`src/rtl/lif_mon_pkg.sv`:
```
// Shared types, default sizing and helpers for the LIF spike monitor.
package lif_mon_pkg;

  typedef enum logic [1:0] {
    StIdle  = 2'd0,
    StCand  = 2'd1,
    StBurst = 2'd2
  } burst_state_e;

  localparam int unsigned DefWinLog2   = 8;
  localparam int unsigned DefIsiW      = 8;
  localparam int unsigned DefFifoDepth = 4;
  localparam int unsigned DefBurstIsi  = 4;
  localparam int unsigned DefRateW     = 8;

  // Increment that sticks at max_val instead of wrapping.
  function automatic logic [31:0] sat_inc(input logic [31:0] val, input logic [31:0] max_val);
    return (val >= max_val) ? max_val : val + 32'd1;
  endfunction

endpackage

```
`src/rtl/lif_isi_fifo.sv`:
```
// Synchronous FIFO for ISI samples; push is accepted when full only if a pop happens too.
module lif_isi_fifo #(
  parameter int unsigned DEPTH = 4,
  parameter int unsigned WIDTH = 8
) (
  input  logic             clk,
  input  logic             reset,
  input  logic             push_i,
  input  logic             pop_i,
  input  logic [WIDTH-1:0] wdata_i,
  output logic [WIDTH-1:0] rdata_o,
  output logic             full_o,
  output logic             empty_o
);

  localparam int unsigned AW = (DEPTH > 1) ? $clog2(DEPTH) : 1;

  logic [WIDTH-1:0] mem_q [DEPTH];
  logic [AW-1:0]    wr_ptr_q, wr_ptr_d;
  logic [AW-1:0]    rd_ptr_q, rd_ptr_d;
  logic [AW:0]      count_q, count_d;
  logic             do_push, do_pop;

  assign full_o  = (32'(count_q) == DEPTH);
  assign empty_o = (count_q == '0);
  assign rdata_o = mem_q[rd_ptr_q];
  assign do_pop  = pop_i && !empty_o;
  assign do_push = push_i && (!full_o || do_pop);

  // Pointer and occupancy next-state; power-of-two depth makes pointers wrap naturally.
  always_comb begin
    wr_ptr_d = wr_ptr_q;
    rd_ptr_d = rd_ptr_q;
    count_d  = count_q;
    if (do_push) wr_ptr_d = wr_ptr_q + AW'(1);
    if (do_pop)  rd_ptr_d = rd_ptr_q + AW'(1);
    if (do_push && !do_pop)      count_d = count_q + (AW+1)'(1);
    else if (do_pop && !do_push) count_d = count_q - (AW+1)'(1);
  end

  // Pointer and occupancy registers.
  always_ff @(posedge clk) begin
    if (reset) begin
      wr_ptr_q <= '0;
      rd_ptr_q <= '0;
      count_q  <= '0;
    end else begin
      wr_ptr_q <= wr_ptr_d;
      rd_ptr_q <= rd_ptr_d;
      count_q  <= count_d;
    end
  end

  // Sample storage; contents are don't-care while empty so no reset is needed.
  always_ff @(posedge clk) begin
    if (do_push) mem_q[wr_ptr_q] <= wdata_i;
  end

endmodule

```
`src/rtl/lif_spike_monitor.sv`:
```
// Spike-rate, peak-potential, ISI and burst monitor for the LIF neuron core output.
module lif_spike_monitor import lif_mon_pkg::*; #(
  parameter int unsigned WIN_LOG2   = DefWinLog2,
  parameter int unsigned ISI_W      = DefIsiW,
  parameter int unsigned FIFO_DEPTH = DefFifoDepth,
  parameter int unsigned BURST_ISI  = DefBurstIsi,
  parameter int unsigned RATE_W     = DefRateW
) (
  input  logic              clk,
  input  logic              reset,
  input  logic              enable,
  input  logic              spike_in,
  input  logic [6:0]        v_mem_in,
  output logic [RATE_W-1:0] rate_out,
  output logic [6:0]        vpeak_out,
  output logic              rate_valid,
  output logic [ISI_W-1:0]  isi_data,
  output logic              isi_valid,
  input  logic              isi_ready,
  output logic              isi_overflow,
  output logic              burst_active
);

  localparam logic [31:0] IsiMax  = 32'((64'd1 << ISI_W) - 64'd1);
  localparam logic [31:0] RateMax = 32'((64'd1 << RATE_W) - 64'd1);
  localparam logic [WIN_LOG2-1:0] WinLast = '1;

  logic [ISI_W-1:0]    isi_q, isi_d;
  logic [WIN_LOG2-1:0] win_q, win_d;
  logic [RATE_W-1:0]   cnt_q, cnt_d, cnt_inc;
  logic [6:0]          peak_q, peak_d, peak_max;
  logic [RATE_W-1:0]   rate_q, rate_d;
  logic [6:0]          vpeak_q, vpeak_d;
  logic                rv_q, rv_d;
  logic                ovf_q, ovf_d;
  burst_state_e        state_q, state_d;

  logic sample_en, fifo_pop, fifo_full, fifo_empty, isi_short, isi_long;

  assign sample_en = enable && spike_in;
  assign isi_valid = !fifo_empty;
  assign fifo_pop  = isi_valid && isi_ready;
  assign isi_short = (32'(isi_q) <= BURST_ISI);
  assign isi_long  = !isi_short;

  lif_isi_fifo #(
    .DEPTH (FIFO_DEPTH),
    .WIDTH (ISI_W)
  ) u_fifo (
    .clk     (clk),
    .reset   (reset),
    .push_i  (sample_en),
    .pop_i   (fifo_pop),
    .wdata_i (isi_q),
    .rdata_o (isi_data),
    .full_o  (fifo_full),
    .empty_o (fifo_empty)
  );

  // ISI counter: the current value is the sample; a spike restarts it at 1.
  always_comb begin
    isi_d = isi_q;
    if (enable) begin
      isi_d = spike_in ? ISI_W'(1) : ISI_W'(sat_inc(32'(isi_q), IsiMax));
    end
  end

  // Sticky overflow when a sample meets a full FIFO that is not draining this cycle.
  always_comb begin
    ovf_d = ovf_q | (sample_en && fifo_full && !fifo_pop);
  end

  // Window accumulators; the last cycle's spike and v_mem are folded into the published result.
  always_comb begin
    cnt_inc  = spike_in ? RATE_W'(sat_inc(32'(cnt_q), RateMax)) : cnt_q;
    peak_max = (v_mem_in > peak_q) ? v_mem_in : peak_q;
    win_d    = win_q;
    cnt_d    = cnt_q;
    peak_d   = peak_q;
    rate_d   = rate_q;
    vpeak_d  = vpeak_q;
    rv_d     = 1'b0;
    if (enable) begin
      if (win_q == WinLast) begin
        rate_d  = cnt_inc;
        vpeak_d = peak_max;
        rv_d    = 1'b1;
        win_d   = '0;
        cnt_d   = '0;
        peak_d  = '0;
      end else begin
        win_d  = win_q + WIN_LOG2'(1);
        cnt_d  = cnt_inc;
        peak_d = peak_max;
      end
    end
  end

  // Burst FSM next state: moves on enabled spikes, times out once the ISI grows past the threshold.
  always_comb begin
    state_d = state_q;
    if (enable) begin
      if (spike_in) begin
        case (state_q)
          StIdle:  state_d = isi_short ? StCand : StIdle;
          StCand:  state_d = isi_short ? StBurst : StIdle;
          StBurst: state_d = isi_short ? StBurst : StIdle;
          default: state_d = StIdle;
        endcase
      end else if (state_q != StIdle && isi_long) begin
        state_d = StIdle;
      end
    end
  end

  // State registers.
  always_ff @(posedge clk) begin
    if (reset) begin
      isi_q   <= '0;
      win_q   <= '0;
      cnt_q   <= '0;
      peak_q  <= '0;
      rate_q  <= '0;
      vpeak_q <= '0;
      rv_q    <= 1'b0;
      ovf_q   <= 1'b0;
      state_q <= StIdle;
    end else begin
      isi_q   <= isi_d;
      win_q   <= win_d;
      cnt_q   <= cnt_d;
      peak_q  <= peak_d;
      rate_q  <= rate_d;
      vpeak_q <= vpeak_d;
      rv_q    <= rv_d;
      ovf_q   <= ovf_d;
      state_q <= state_d;
    end
  end

  assign rate_out     = rate_q;
  assign vpeak_out    = vpeak_q;
  assign rate_valid   = rv_q;
  assign isi_overflow = ovf_q;
  assign burst_active = (state_q == StBurst);

endmodule

```
`config.mk`:
```
export PLATFORM = ihp-sg13g2
export DESIGN_NAME = lif_spike_monitor
export DESIGN_NICKNAME = d
export VERILOG_FILES = /design/src/rtl/lif_mon_pkg.sv /design/src/rtl/lif_isi_fifo.sv /design/src/rtl/lif_spike_monitor.sv
export SDC_FILE = /design/constraint.sdc
export NUM_CORES = 1
export LEC_CHECK = 0
export BUFFER_PORTS_ARGS = -buffer_cell sg13g2_buf_2
export CORE_UTILIZATION = 60
export CTS_CLUSTER_SIZE = 5
export DETAILED_ROUTE_END_ITERATION = 8
export PLACE_DENSITY = 0.91
export SYNTH_ARGS = -nofsm -noshare
export SYNTH_HDL_FRONTEND = slang
export SYNTH_SLANG_ARGS = --single-unit
```
`constraint.sdc`:
```
create_clock -name clk -period 1.5 [get_ports clk]
set_input_delay 0.225 -clock clk [delete_from_list [all_inputs] [get_ports clk]]
set_output_delay 0.225 -clock clk [all_outputs]
set_load 0.01 [all_outputs]
```
* Yosys cells after proc, flatten, opt, wreduce, memory -nomap -nowiden *
Memories as Yosys holds them, arrays and structs flattened. A register that Yosys moved wholly into a read port is not among the register bits.
Cells that the tools add are included.

cells by class
  multiply operators = 0
  equality and inequality tests = 4
  muxes and demuxes = 20
  divide/modulo/power cells = 0
  reduce and logical (&&, ||, !) cells = 25
  shift operators = 0
  add/subtract/negate cells = 7
  magnitude comparators = 4
  bitwise logic cells = 2

operators by type and width
  kind                                                                   count
  8-bit two-way mux                                                      6
  8-bit by 1-bit adder with 8-bit output, second input constant          3
  8-bit >= comparator, second input constant                             2
  7-bit two-way mux                                                      2
  2-bit two-way mux                                                      5
  1-bit logical AND                                                      9
  8-bit == test, second input constant                                   1
  8-bit by 3-bit <= comparator with 1-bit output, second input constant  1
  7-bit greater-than comparator                                          1
  1-bit zero test                                                        6
  3-bit two-way mux                                                      2
  2-bit nonzero test                                                     3
  2-bit by 1-bit adder with 2-bit output, second input constant          2
  1-bit two-way mux                                                      4
  2-bit case mux with 2 select lines                                     1
  2-bit AND reduction                                                    2
  2-bit OR reduction                                                     2
  3-bit by 1-bit adder with 3-bit output, second input constant          1
  3-bit == test, second input constant                                   1
  3-bit zero test                                                        1
  3-bit by 1-bit subtractor with 3-bit output, second input constant     1
  2-bit by 1-bit == test with 1-bit output, second input constant        1
  2-bit == test, second input constant                                   1
  2-bit zero test                                                        1
  other kinds (3)                                                        3

word-level totals
  bits in read-only memories = 0
  bits in writable memories = 32
  latch bits = 0
  flip-flop bits (word level) = 57
  output and inout bits = 27
  logic and storage cells = 75
  memories kept = 1
  bits of input ports = 12

memory list
  name          words  bits a word  read ports  clocked after memory_dff  wr ports  RTL line            source
  u_fifo.mem_q  4      8            1           1                         1         lif_isi_fifo.sv:18  logic [WIDTH-1:0] mem_q [DEPTH];

* Logic depth before layout (Yosys ltp) *
Gate-level depths: netlist of run 1.

  word-level depth = 10
  gate-level depth with buffers = 9
  gate-level depth less buffers = 6

* Modules after synthesis *
From an unflattened synthesis of run 1, not the netlist that was laid out.

second synthesis, totals
  cells, all modules = 428
  area, all modules = 8,075.5 µm²

modules (own cells, without submodules)
  module             area each (µm²)  times used  seq. area each (µm²)  cells each
  lif_spike_monitor  4,718.8          1           2,449.4               299
  lif_isi_fifo       3,356.6          1           2,008.5               129

* Worst setup path before layout of run 1 *
Ideal clock, no wire load.

  path kind = reg-to-reg
  from = register peak_q[1]
  to = register peak_q[4]
  setup time = 0.125 ns
  setup slack = 0.256 ns
  clock period less this slack = 1.244 ns
  required time = 1.375 ns
  arrival = 1.119 ns
  stages on the path, launching flop included = 9
  path buffers = 2
  cell sequence = dfrbpq_1 xnor2_1 nand4_1 nor4_2 or3_1 buf_8 buf_16 mux2_1 a21oi_2

between the ends
  word-level cells in the longest chain between the ends = 3

RTL lines
  item                           RTL line                  source
  from (decl)                    lif_spike_monitor.sv:31   logic [6:0] peak_q, peak_d, peak_max;
  from (signal assigned)         lif_spike_monitor.sv:132  peak_q <= peak_d;
  7-bit greater-than comparator  lif_spike_monitor.sv:76   peak_max = (v_mem_in > peak_q) ? v_mem_in : peak_q;
  7-bit two-way mux              lif_spike_monitor.sv:76
  7-bit two-way mux              lif_spike_monitor.sv:84   if (win_q == WinLast) begin

No other way between the ends.
A chain may end at the register's enable or synchronous reset.

* Worst setup path in the final report of run 1 *
  from = register peak_q[0]
  to = register vpeak_q[1], in the netlist vpeak_out[1]

between the ends
  word-level cells in the longest chain between the ends = 2

RTL lines
  item                           RTL line                  source
  7-bit greater-than comparator  lif_spike_monitor.sv:76
  7-bit two-way mux              lif_spike_monitor.sv:76
  to (signal assigned)           lif_spike_monitor.sv:134  vpeak_q <= vpeak_d;
  to (decl)                      lif_spike_monitor.sv:33   logic [6:0] vpeak_q, vpeak_d;

No other way between the ends.

==> results of run 1 <==
-- layout by cell type (no fill, tap or decap), drive strengths merged --
master,n
nand3,35
nand2b,10
and2,10
and4,3
nand3b,4
nor4,3
o21ai,31
and3,2
buf,87
tiehi,91
nor2,29
nand2,56
or3,1
mux2,33
nor3,14
xnor2,11
nand4,7
xor2,6
dfrbpq,91
nor2b,15
a221oi,3
inv,19
a21oi,35
mux4,8
a22oi,3
or2,5
-- power by group through the flow --
stage | registers, mW | logic (mW) | clock network [mW]
after global placement | 3.43 | 0.279 | 0
after global routing | 3.40 | 0.328 | 1.53
after detailed placement | 3.43 | 0.292 | 0
final | 3.40 | 0.299 | 1.40
after CTS | 3.40 | 0.294 | 1.43
after floorplan | 3.42 | 0.263 | 0
-- what timing repair did --
| item | CTS | global route |
|---|---|---|
| resized for setup | 0 | 0 |
| endpoints found under the hold margin | 0 | 0 |
| setup endpoints to repair | 0 | 1 |
| setup buffers | 0 | 1 |
-- sequential cells by signal, indices dropped and copies added (netlist names), named ones only --
signal / cells
rate_valid: 1
u_fifo.count_q: 3
u_fifo.wr_ptr_q: 2
isi_q: 8
cnt_q: 8
isi_overflow: 1
state_q: 2
u_fifo.rd_ptr_q: 2
win_q: 8
peak_q: 7
vpeak_out: 7
rate_out: 8
u_fifo.mem_q: 32
-- final cells by class --
| cell class | count | area [um^2] |
|---|---|---|
| clock buffers | 17 | 392 |
| clock inverters | 5 | 27.2 |
| repair buffers | 70 | 621 |
| inverters | 14 | 76.2 |
| tie cells | 91 | 660 |
| flip-flops and latches | 91 | 4460 |
| multi-input cells | 324 | 3560 |
| fillers | 624 | 4210 |
-- through the flow --
step | util | cell area, um^2 | setup slack, ns | std cells | total power [mW]
floorplan | - | 9280 | 0.256 | 559 | 3.68
global placement | 0.669 | 9370 | 0.170 | 589 | 3.71
detailed placement | 0.669 | 9370 | 0.126 | 589 | 3.73
CTS | 0.699 | 9790 | 0.122 | 611 | 5.12
global route | 0.699 | 9790 | 0.0302 | 612 | 5.26
finish | 0.699 | 9790 | 0.120 | 612 | 5.10
-- cells by family after synthesis --
| logic type | share of synthesized area |
|---|---|
| flip-flops | 0.517 |
| XOR/XNOR | 0.0286 |
| other | 0.000841 |
| AO/OA/AOI/OAI | 0.0814 |
| buffers and inverters | 0.0698 |
| AND/OR/NAND/NOR | 0.198 |
| multiplexers | 0.105 |
-- cells in the mapped netlist (all sizes together) --
| library cell | count | share of area |
|---|---|---|
| a22oi | 3 | 0.0038 |
| nor4 | 3 | 0.0050 |
| xnor2 | 11 | 0.019 |
| and3 | 2 | 0.0029 |
| nand3 | 35 | 0.037 |
| or2 | 5 | 0.0053 |
| nor3 | 14 | 0.016 |
| o21ai | 31 | 0.033 |
| a21oi | 35 | 0.040 |
| and2 | 10 | 0.011 |
| inv | 14 | 0.0088 |
| dfrbpq | 91 | 0.52 |
| and4 | 3 | 0.0050 |
| buf | 39 | 0.061 |
| nand3b | 4 | 0.0059 |
| or3 | 1 | 0.0015 |
| xor2 | 6 | 0.010 |
| mux4 | 8 | 0.035 |
| nor2 | 29 | 0.025 |
| nand4 | 7 | 0.0088 |
| nand2b | 10 | 0.012 |
| tiehi | 1 | 0.00084 |
| nand2 | 56 | 0.048 |
| a221oi | 3 | 0.0050 |
| mux2 | 33 | 0.069 |
| nor2b | 15 | 0.016 |
-- metal layers --
| layer | GRT usage | part of all wire | routed length (um) |
|---|---|---|---|
| Metal5 | 0 | 0 | 0 |
| Metal4 | 0.00133 | 0.044 | 603 |
| Metal3 | 0.113 | 0.40 | 5460 |
| Metal2 | 0.219 | 0.56 | 7610 |
-- how the worst min path moves through the flow --
stage	endpoint	slack (ns)	start	depth (start not counted)
after floorplan	u_fifo.mem_q[1][6]$_DFFE_PP_	0.26	u_fifo.mem_q[1][6]$_DFFE_PP_	2
after global placement	rate_out[2]$_SDFFE_PP0P_	0.27	rate_out[2]$_SDFFE_PP0P_	2
after detailed placement	rate_out[2]$_SDFFE_PP0P_	0.27	rate_out[2]$_SDFFE_PP0P_	2
after CTS	cnt_q[4]$_SDFFE_PP0P_	0.1	reset	2
after global routing	cnt_q[4]$_SDFFE_PP0P_	0.09	reset	2
final	cnt_q[4]$_SDFFE_PP0P_	0.1	reset	2
==> summary.md, run 1 <==
| Metric | Value |
|---|---|
| Reg-to-reg slack, setup | 0.12 ns |
| Stages on worst setup path | 8 |
| First-pass GRT wire length | 22300 um |
| CTS sink count | 91 |
| Static Leak | 321 nW |
| Cell count after synthesis | 469 |
| Mapped cell area | 0.00863 mm^2 |
| Worst clock skew | 0.00391 ns |
| CTS tree | done |
| DP HPWL | 10700 um |
| Top delay family on crit path | simple AND/OR/NAND/NOR gates |
| Antenna violations before repair | 0 |
| Synth Register Bits | 91 |
| Seq pwr share | 0.667 |
| Remaining antenna violation count after routing | 0 |
| CP startpoint kind | flop |
| Post-layout nets | 621 |
| Outcome | finished, violations left |
| Slew Limit Fails | 0 |
| Via/cell ratio | 5.90 |
| Pins over their fanout limit | 1 |
| Failing checks | fanout limit |
| Share of layout cells above drive strength 1 | 0.126 |
| Slowest cell on the critical path | dfrbpq_1 |
| Internal | 4.31 mW |
| Hold Path Class | input port to flop |
| Number of diodes | 0 |
| Critical path buffers and inverters | 2 |
| Area delta synth->final | 13.5% |
| Inserted Clock Buffers | 17 |
| Drt total wl | 13700 um |
| PD cells | 521 mW/mm^2 |
| CTS root buf | buf_4 |
| Port Buffers | 38 |
| Crit-path cells | xnor2_1 > nand4_1 > nor4_2 > or3_1 > buf_8 > buf_1 > nand3_1 > nand3_1 |
| Crit path launch | peak_q[0]$_SDFFE_PP0P_ |
| DRC errors left | 0 |
| Minimum clock period | 1.38 ns |
| Max-cap check violation count | 0 |
| Vias | 3608 |
| Final Hold Vio Count | 0 |
| Die area | 0.0240 mm^2 |
| Switching pwr | 0.784 mW |
| Sw Ratio | 0.154 |
| CTS clock-pin slew for the worst setup and hold paths | 0.04 ns |
| Wirelength per Cell | 22.3 um |
| Crit Path Class | flop to flop |
| Reg-to-reg critical path endpoint | vpeak_out[1]$_SDFFE_PP0P_ |
| GRT Overall Usage | 0.0802 |
| Final setup violation count | 0 |
| GPL Wtd Cong | 0.462 |
| Detailed Routing Iterations Pass 1 | 4 |
| Worst EP arrival | 1.59 ns |
| Site Rows | 31 |
| Post-synth cell types | 36 |
| R2R cell count | 8 |
| Initial cell density of the core | 0.616 |
| Maximum clock path buffer count | 2 |
| Worst IR Drop VDD | 9.24 mV |
| Worst-Skew Late Latency | 0.34 ns |
| Clock network power share | 0.275 |
| Core area | 0.0140 mm^2 |
| CP endpoint | vpeak_out[1]$_SDFFE_PP0P_ |
| Max FO, Critical Path | 8 |
| Seq/Total Area, Yosys | 0.517 |
| Fin Hold WS | 0.0965 ns |
| Die Height | 155 um |
| Tapcell Cnt | 0 |
| Endpoint class of the critical path | flop |
| Vias in the first global route | 3576 |
| Post-synthesis area per instance | 18.4 um^2 |
| CP max stage delay | 0.26 ns |
| F_max | 0.725 GHz |
| H-tree levels | 4 |
| Slew Limit Headroom | 0.875 |
| Most used cell, CP | nand3_1 |
| Period utilization | 0.920 |
| IO Count | 39 |
| RSZ-0062 raised after global routing | false |
| Reg2reg start | peak_q[0]$_SDFFE_PP0P_ |
| Ys Warns | 1 |
| Comb pwr share | 0.059 |
| Hold-fix buffers at CTS | 0 |
| Worst-Margin Slew | 0.313 ns |
| Initial drt markers | 240 |
| Remaining global-route overflow | 0 |
| Die width | 155 um |
| WP data required | 1.71 ns |
| Largest net degree at the start of global routing | 17 |
| Setup TNS Final | 0 ns |
No activity file was read; power rests on OpenSTA's default activity.
==> run 2, diff against run 1 <==
--- a/config.mk
+++ b/config.mk
@@ -9,7 +9,7 @@
 export CORE_UTILIZATION = 60
 export CTS_CLUSTER_SIZE = 5
 export DETAILED_ROUTE_END_ITERATION = 8
-export PLACE_DENSITY = 0.91
+export PLACE_DENSITY_LB_ADDON = 0.15
 export SYNTH_ARGS = -nofsm -noshare
 export SYNTH_HDL_FRONTEND = slang
 export SYNTH_SLANG_ARGS = --single-unit
==> summary.md, run 2 (synthesis gave the netlist of run 1 again) <==
| Metric | Value |
|---|---|
| Tapcell Cnt | 0 (unchanged) |
| F_max | 0.716 GHz (-1.3%) |
| Slew Limit Headroom | 0.862 (-0.0134) |
| Period utilization | 0.932 (+0.0118) |
| Final setup violation count | 0 (unchanged) |
| Maximum clock path buffer count | 2 (unchanged) |
| IO Count | 39 (unchanged) |
| CTS tree | done |
| Worst-Skew Late Latency | 0.34 ns (about the same) |
| GRT Overall Usage | 0.0781 (-0.00204) |
| CTS clock-pin slew for the worst setup and hold paths | 0.04 ns (about the same) |
| Worst IR Drop VDD | 6.77 mV (-27%) |
| Post-layout nets | 625 (+0.64%) |
| DRC errors left | 0 (unchanged) |
| Area delta synth->final | 13.7% |
| WP data required | 1.71 ns (about the same) |
| Critical path buffers and inverters | 1 (-1) |
| Remaining antenna violation count after routing | 0 (unchanged) |
| Max-cap check violation count | 0 (unchanged) |
| DP HPWL | 10100 um (-6.0%) |
| CTS sink count | 91 (unchanged) |
| Largest register FFs | 32 (unchanged) |
| Endpoint class of the critical path | flop |
| CTS root buf | buf_4 |
| RSZ-0062 raised after global routing | false |
| Initial drt markers | 208 (-13%) |
| Die Height | 155 um (unchanged) |
| Worst clock skew | 0.00796 ns (+0.00405 ns) |
| Vias | 3481 (-3.5%) |
| Final Hold Vio Count | 0 (unchanged) |
| Crit Path Class | flop to flop |
| Hold Path Class | input port to flop |
| Failing checks | fanout limit |
| Largest net degree at the start of global routing | 17 (unchanged) |
| PD cells | 522 mW/mm^2 (+0.18%) |
| Antenna violations before repair | 0 (unchanged) |
| Remaining global-route overflow | 0 (unchanged) |
| Core area | 0.0140 mm^2 (unchanged) |
| Number of diodes | 0 (unchanged) |
| Vias in the first global route | 3650 (+2.1%) |
| Share of layout cells above drive strength 1 | 0.123 (-0.00244) |
| Reg with most FFs | u_fifo.mem_q |
| Die area | 0.0240 mm^2 (unchanged) |
| CP max stage delay | 0.25 ns (about the same) |
| Pins over their fanout limit | 1 (unchanged) |
| Total power | 5.12 mW (+0.36%) |
| Inserted Clock Buffers | 17 (unchanged) |
| Wirelength per Cell | 21.5 um (-3.8%) |
| Port Buffers | 38 (unchanged) |
| Outcome | finished, violations left |
| Slowest cell on the critical path | dfrbpq_1 |
| Via/cell ratio | 5.65 (-4.1%) |
| Max FO, Critical Path | 6 (-2) |
| Worst-Margin Slew | 0.347 ns (+0.0337 ns) |
| CP startpoint kind | flop |
| Worst EP arrival | 1.60 ns (about the same) |
| Static Leak | 312 nW (-2.7%) |
| Slew Limit Fails | 0 (unchanged) |
| H-tree levels | 4 (unchanged) |
| Crit-path cells | nand2b_1 > nand4_1 > a221oi_1 > or3_2 > buf_8 > mux2_1 > a21oi_1 |
| Die width | 155 um (unchanged) |
| Top delay family on crit path | simple AND/OR/NAND/NOR gates |
| Initial cell density of the core | 0.616 (unchanged) |
| Drt total wl | 13200 um (-3.2%) |
| Detailed Routing Iterations Pass 1 | 4 (unchanged) |
| Setup TNS Final | 0 ns (unchanged) |
| Most frequent cells in the layout | dfrbpq_1, tiehi, nand2_1, buf_2, nand3_1 |
| GPL Wtd Cong | 0.463 (+0.15%) |
| Site Rows | 31 (unchanged) |
| First-pass GRT wire length | 21800 um (-2.2%) |
| Minimum clock period | 1.40 ns (+0.0176 ns) |
run 2: cell count changes in the layout (fill, tap and decap cells not counted), sizes merged:
cell,delta
buf,+4
run 2: cell type report:
class / count / area, um^2
Clock inverter: 5 / 27.2
Multi-Input combinational cell: 324 / 3560
Sequential cell: 91 / 4460
Inverter: 14 / 76.2
Timing Repair Buffer: 74 / 637
Tie cell: 91 / 660
Clock buffer: 17 / 392
Fill cell: 658 / 4190
run 2: worst paths after layout:
| check | depth (start not counted) | slack [ns] | startpoint | endpoint |
|---|---|---|---|---|
| hold reg to reg | 2 | 0.28 | rate_out[1]$_SDFFE_PP0P_ | rate_out[1]$_SDFFE_PP0P_ |
| setup / recovery | 7 | 0.10 | peak_q[2]$_SDFFE_PP0P_ | peak_q[1]$_SDFFE_PP0P_ |
| setup reg to reg | 7 | 0.10 | peak_q[2]$_SDFFE_PP0P_ | peak_q[1]$_SDFFE_PP0P_ |
| hold / removal | 3 | 0.10 | v_mem_in[5] | vpeak_out[5]$_SDFFE_PP0P_ |
run 2: worst register-to-register path, stage by stage (launching register included):
cell      delay, ns
dfrbpq_1       0.25
nand2b_1       0.12
nand4_1        0.14
a221oi_1       0.23
or3_2          0.20
buf_8          0.09
mux2_1         0.16
a21oi_1        0.08
run 2: repair_timing:
action                     in CTS  in global routing
setup endpoints to repair       0                 11
hold buffers                    0                  0
resized for setup               0                  1
setup buffers                   0                  4
run 2: routing by layer:
layer	GRT usage	routed length, um
Metal2	0.199	7410
Metal3	0.122	5640
Metal4	0	178
Metal5	0	18
run 2: stage by stage:
stage / worst slack [ns] / area [um^2] / hold slack [ns] / utilization / instances
finish: 0.103 / 9810 / 0.105 / 0.700 / 616
floorplan: 0.256 / 9280 / 0.262 / - / 559
global placement: 0.108 / 9340 / 0.271 / 0.667 / 590
detailed placement: 0.0345 / 9340 / 0.276 / 0.667 / 590
CTS: 0.0335 / 9760 / 0.0979 / 0.697 / 612
global route: 0.00454 / 9810 / 0.0950 / 0.700 / 616
run 2: power breakdown:
part	internal [mW]	switching (mW)
registers	3.36	0.0354
clock network	0.815	0.598
logic	0.145	0.163
==> run 3, diff against run 2 <==
--- a/config.mk
+++ b/config.mk
@@ -5,10 +5,10 @@
 export SDC_FILE = /design/constraint.sdc
 export NUM_CORES = 1
 export LEC_CHECK = 0
-export BUFFER_PORTS_ARGS = -buffer_cell sg13g2_buf_2
-export CORE_UTILIZATION = 60
+export CORE_UTILIZATION = 62
 export CTS_CLUSTER_SIZE = 5
 export DETAILED_ROUTE_END_ITERATION = 8
+export DONT_BUFFER_PORTS = 1
 export PLACE_DENSITY_LB_ADDON = 0.15
 export SYNTH_ARGS = -nofsm -noshare
 export SYNTH_HDL_FRONTEND = slang
==> summary.md, run 3 (synthesis gave the netlist of run 1 again) <==
| Metric | Value |
|---|---|
| Outcome | finished, violations left |
| Failing checks | fanout limit |
| Hold path start | enable |
| WP data required | 1.70 ns (about the same) |
| Initial drt markers | 184 (-12%) |
| Remaining global-route overflow | 0 (unchanged) |
| H-tree levels | 4 (unchanged) |
| Post-layout nets | 578 (-7.5%) |
| Setup TNS Final | 0 ns (unchanged) |
| Vias in the first global route | 3377 (-7.5%) |
| Top Layer Used | Metal4 |
| Crit Path Class | flop to flop |
| First-pass GRT wire length | 20800 um (-4.6%) |
| Max FO, Critical Path | 7 (+1) |
| Wire length on Metal2 | 6930 um (-6.4%) |
| Pins over their fanout limit | 1 (unchanged) |
| CP startpoint kind | flop |
| Worst-Margin Slew | 0.375 ns (+0.0280 ns) |
| Initial cell density of the core | 0.647 (+0.0309) |
| Max-cap check violation count | 0 (unchanged) |
| Drt total wl | 13000 um (-1.6%) |
| Layout filler cell count | 608 (-7.6%) |
| Site Rows | 30 (-3.2%) |
| Worst-Skew Late Latency | 0.33 ns (about the same) |
| Die area | 0.0234 mm^2 (-2.5%) |
| Wirelength per Cell | 22.9 um (+6.6%) |
| IO Count | 39 (unchanged) |
| Most frequent cells in the layout | dfrbpq_1, tiehi, nand2_1, nand3_1, mux2_1 |
| Worst IR Drop VDD | 9.61 mV (+42%) |
| CTS tree | done |
| Seq pwr share | 0.671 (+0.007) |
| Via/cell ratio | 5.92 (+4.8%) |
| Clock network power share | 0.277 (about the same) |
| Internal | 4.30 mW (-0.49%) |
| Area of the multi-input gates | 0.00356 mm^2 (about the same) |
| Number of diodes | 0 (unchanged) |
| FF+latch area | 0.00446 mm^2 (unchanged) |
| Slowest cell on the critical path | dfrbpq_1 |
| Minimum clock period | 1.38 ns (-0.0208 ns) |
| Final setup violation count | 0 (unchanged) |
| Worst clock skew | 0.00316 ns (-0.00480 ns) |
| Crit-path cells | xnor2_1 > nand4_1 > nor4_2 > or3_1 > buf_2 > mux2_1 > a21oi_1 |
| Remaining antenna violation count after routing | 0 (unchanged) |
| Antenna violations before repair | 0 (unchanged) |
| Area delta synth->final | 9.15% |
| Worst EP arrival | 1.58 ns (-0.02 ns) |
| Crit path launch | peak_q[1]$_SDFFE_PP0P_ |
| Slew Limit Headroom | 0.851 (-0.0112) |
| Static Leak | 292 nW (-6.4%) |
| PD cells | 537 mW/mm^2 (+3.0%) |
| Period utilization | 0.918 (-0.0139) |
| Worst setup margin | 0.123 ns (+0.0208 ns) |
| GPL Wtd Cong | 0.467 (+0.95%) |
| Die Height | 153 um (-1.3%) |
| Detailed Routing Iterations Pass 1 | 4 (unchanged) |
| RSZ-0062 raised after global routing | false |
| Metal3 WL | 5710 um (+1.2%) |
| Hold Path Class | input port to flop |
| Critical path buffers and inverters | 1 (unchanged) |
| Endpoint class of the critical path | flop |
| Slew Limit Fails | 0 (unchanged) |
| Largest net degree at the start of global routing | 35 (+18) |
| Top delay family on crit path | simple AND/OR/NAND/NOR gates |
| Reg with most FFs | u_fifo.mem_q |
| DP HPWL | 9210 um (-8.6%) |
| Die width | 153 um (-1.3%) |
| Metal4 routed WL | 397 um (+120%) |
| Maximum clock path buffer count | 2 (unchanged) |
| Tapcell Cnt | 0 (unchanged) |
| Share of layout cells above drive strength 1 | 0.0650 (-0.0584) |
| DRC errors left | 0 (unchanged) |
| Place WS | 0.106 ns (+0.0712 ns) |
| Largest register FFs | 32 (unchanged) |
| Core area | 0.0133 mm^2 (-4.8%) |
| Vias | 3370 (-3.2%) |
| Fin Hold WS | 0.0164 ns (-0.0884 ns) |
| Sw Ratio | 0.150 (-0.00529) |
| CTS root buf | buf_4 |
| F_max | 0.726 GHz (+1.5%) |
| CP max stage delay | 0.23 ns (-0.02 ns) |
| Port Buffers | 0 (-100%) |
| Switching pwr | 0.761 mW (-4.5%) |
| GRT Overall Usage | 0.0769 (-0.00120) |
| Post-CTS setup repair buffer count | 0 (unchanged) |
| Comb pwr share | 0.052 (-0.008) |
| Inserted Clock Buffers | 17 (unchanged) |
| Reg2reg start | peak_q[1]$_SDFFE_PP0P_ |
| Final Hold Vio Count | 0 (unchanged) |
| CTS clock-pin slew for the worst setup and hold paths | 0.04 ns (about the same) |
| CTS sink count | 91 (unchanged) |
[run 3: path summary, 6_finish.rpt]
check                                                     to  slack (ns)  cells after the start
worst max-delay path                  peak_q[1]$_SDFFE_PP0P_        0.12                      7
worst min-delay path                  peak_q[6]$_SDFFE_PP0P_        0.02                      2
worst max register to register        peak_q[1]$_SDFFE_PP0P_        0.12                      7
worst min register to register  u_fifo.mem_q[1][7]$_DFFE_PP_        0.29                      2
[run 3: metrics by stage]
| stage | instances | area [um^2] | utilization | power (mW) |
|---|---|---|---|---|
| floorplan | 559 | 9280 | - | 3.68 |
| global placement | 538 | 8890 | 0.667 | 3.66 |
| detailed placement | 538 | 8890 | 0.667 | 3.66 |
| CTS | 562 | 9340 | 0.701 | 5.08 |
| global route | 569 | 9410 | 0.706 | 5.21 |
| finish | 569 | 9410 | 0.706 | 5.06 |
[run 3: metal layers]
metal   GRT usage  vias to the layer above
Metal5          0                        -
Metal4          0                        0
Metal3      0.123                       92
Metal2      0.193                     1490
Metal1          -                     1788
[run 3: area by class of cell]
type | instances | share of cell area
tie | 91 | 0.0701
sequential | 91 | 0.474
multi-input combinational | 324 | 0.378
clock buffer | 17 | 0.0416
clock inverter | 5 | 0.00289
timing repair buffer | 27 | 0.0258
inverter | 14 | 0.00809
[run 3: timing repair]
action / in CTS / in global routing
resized for setup: 0 / 2
setup endpoints to repair: 0 / 5
hold buffers: 2 / 2
hold endpoints to repair: 36 / 2
[run 3: power by group through the flow]
stage / sequential, mW / clock [mW] / combinational [mW]
finish: 3.39 / 1.40 / 0.262
global route: 3.40 / 1.52 / 0.291
CTS: 3.39 / 1.44 / 0.250
detailed placement: 3.43 / 0 / 0.234
global placement: 3.43 / 0 / 0.229
floorplan: 3.42 / 0 / 0.263
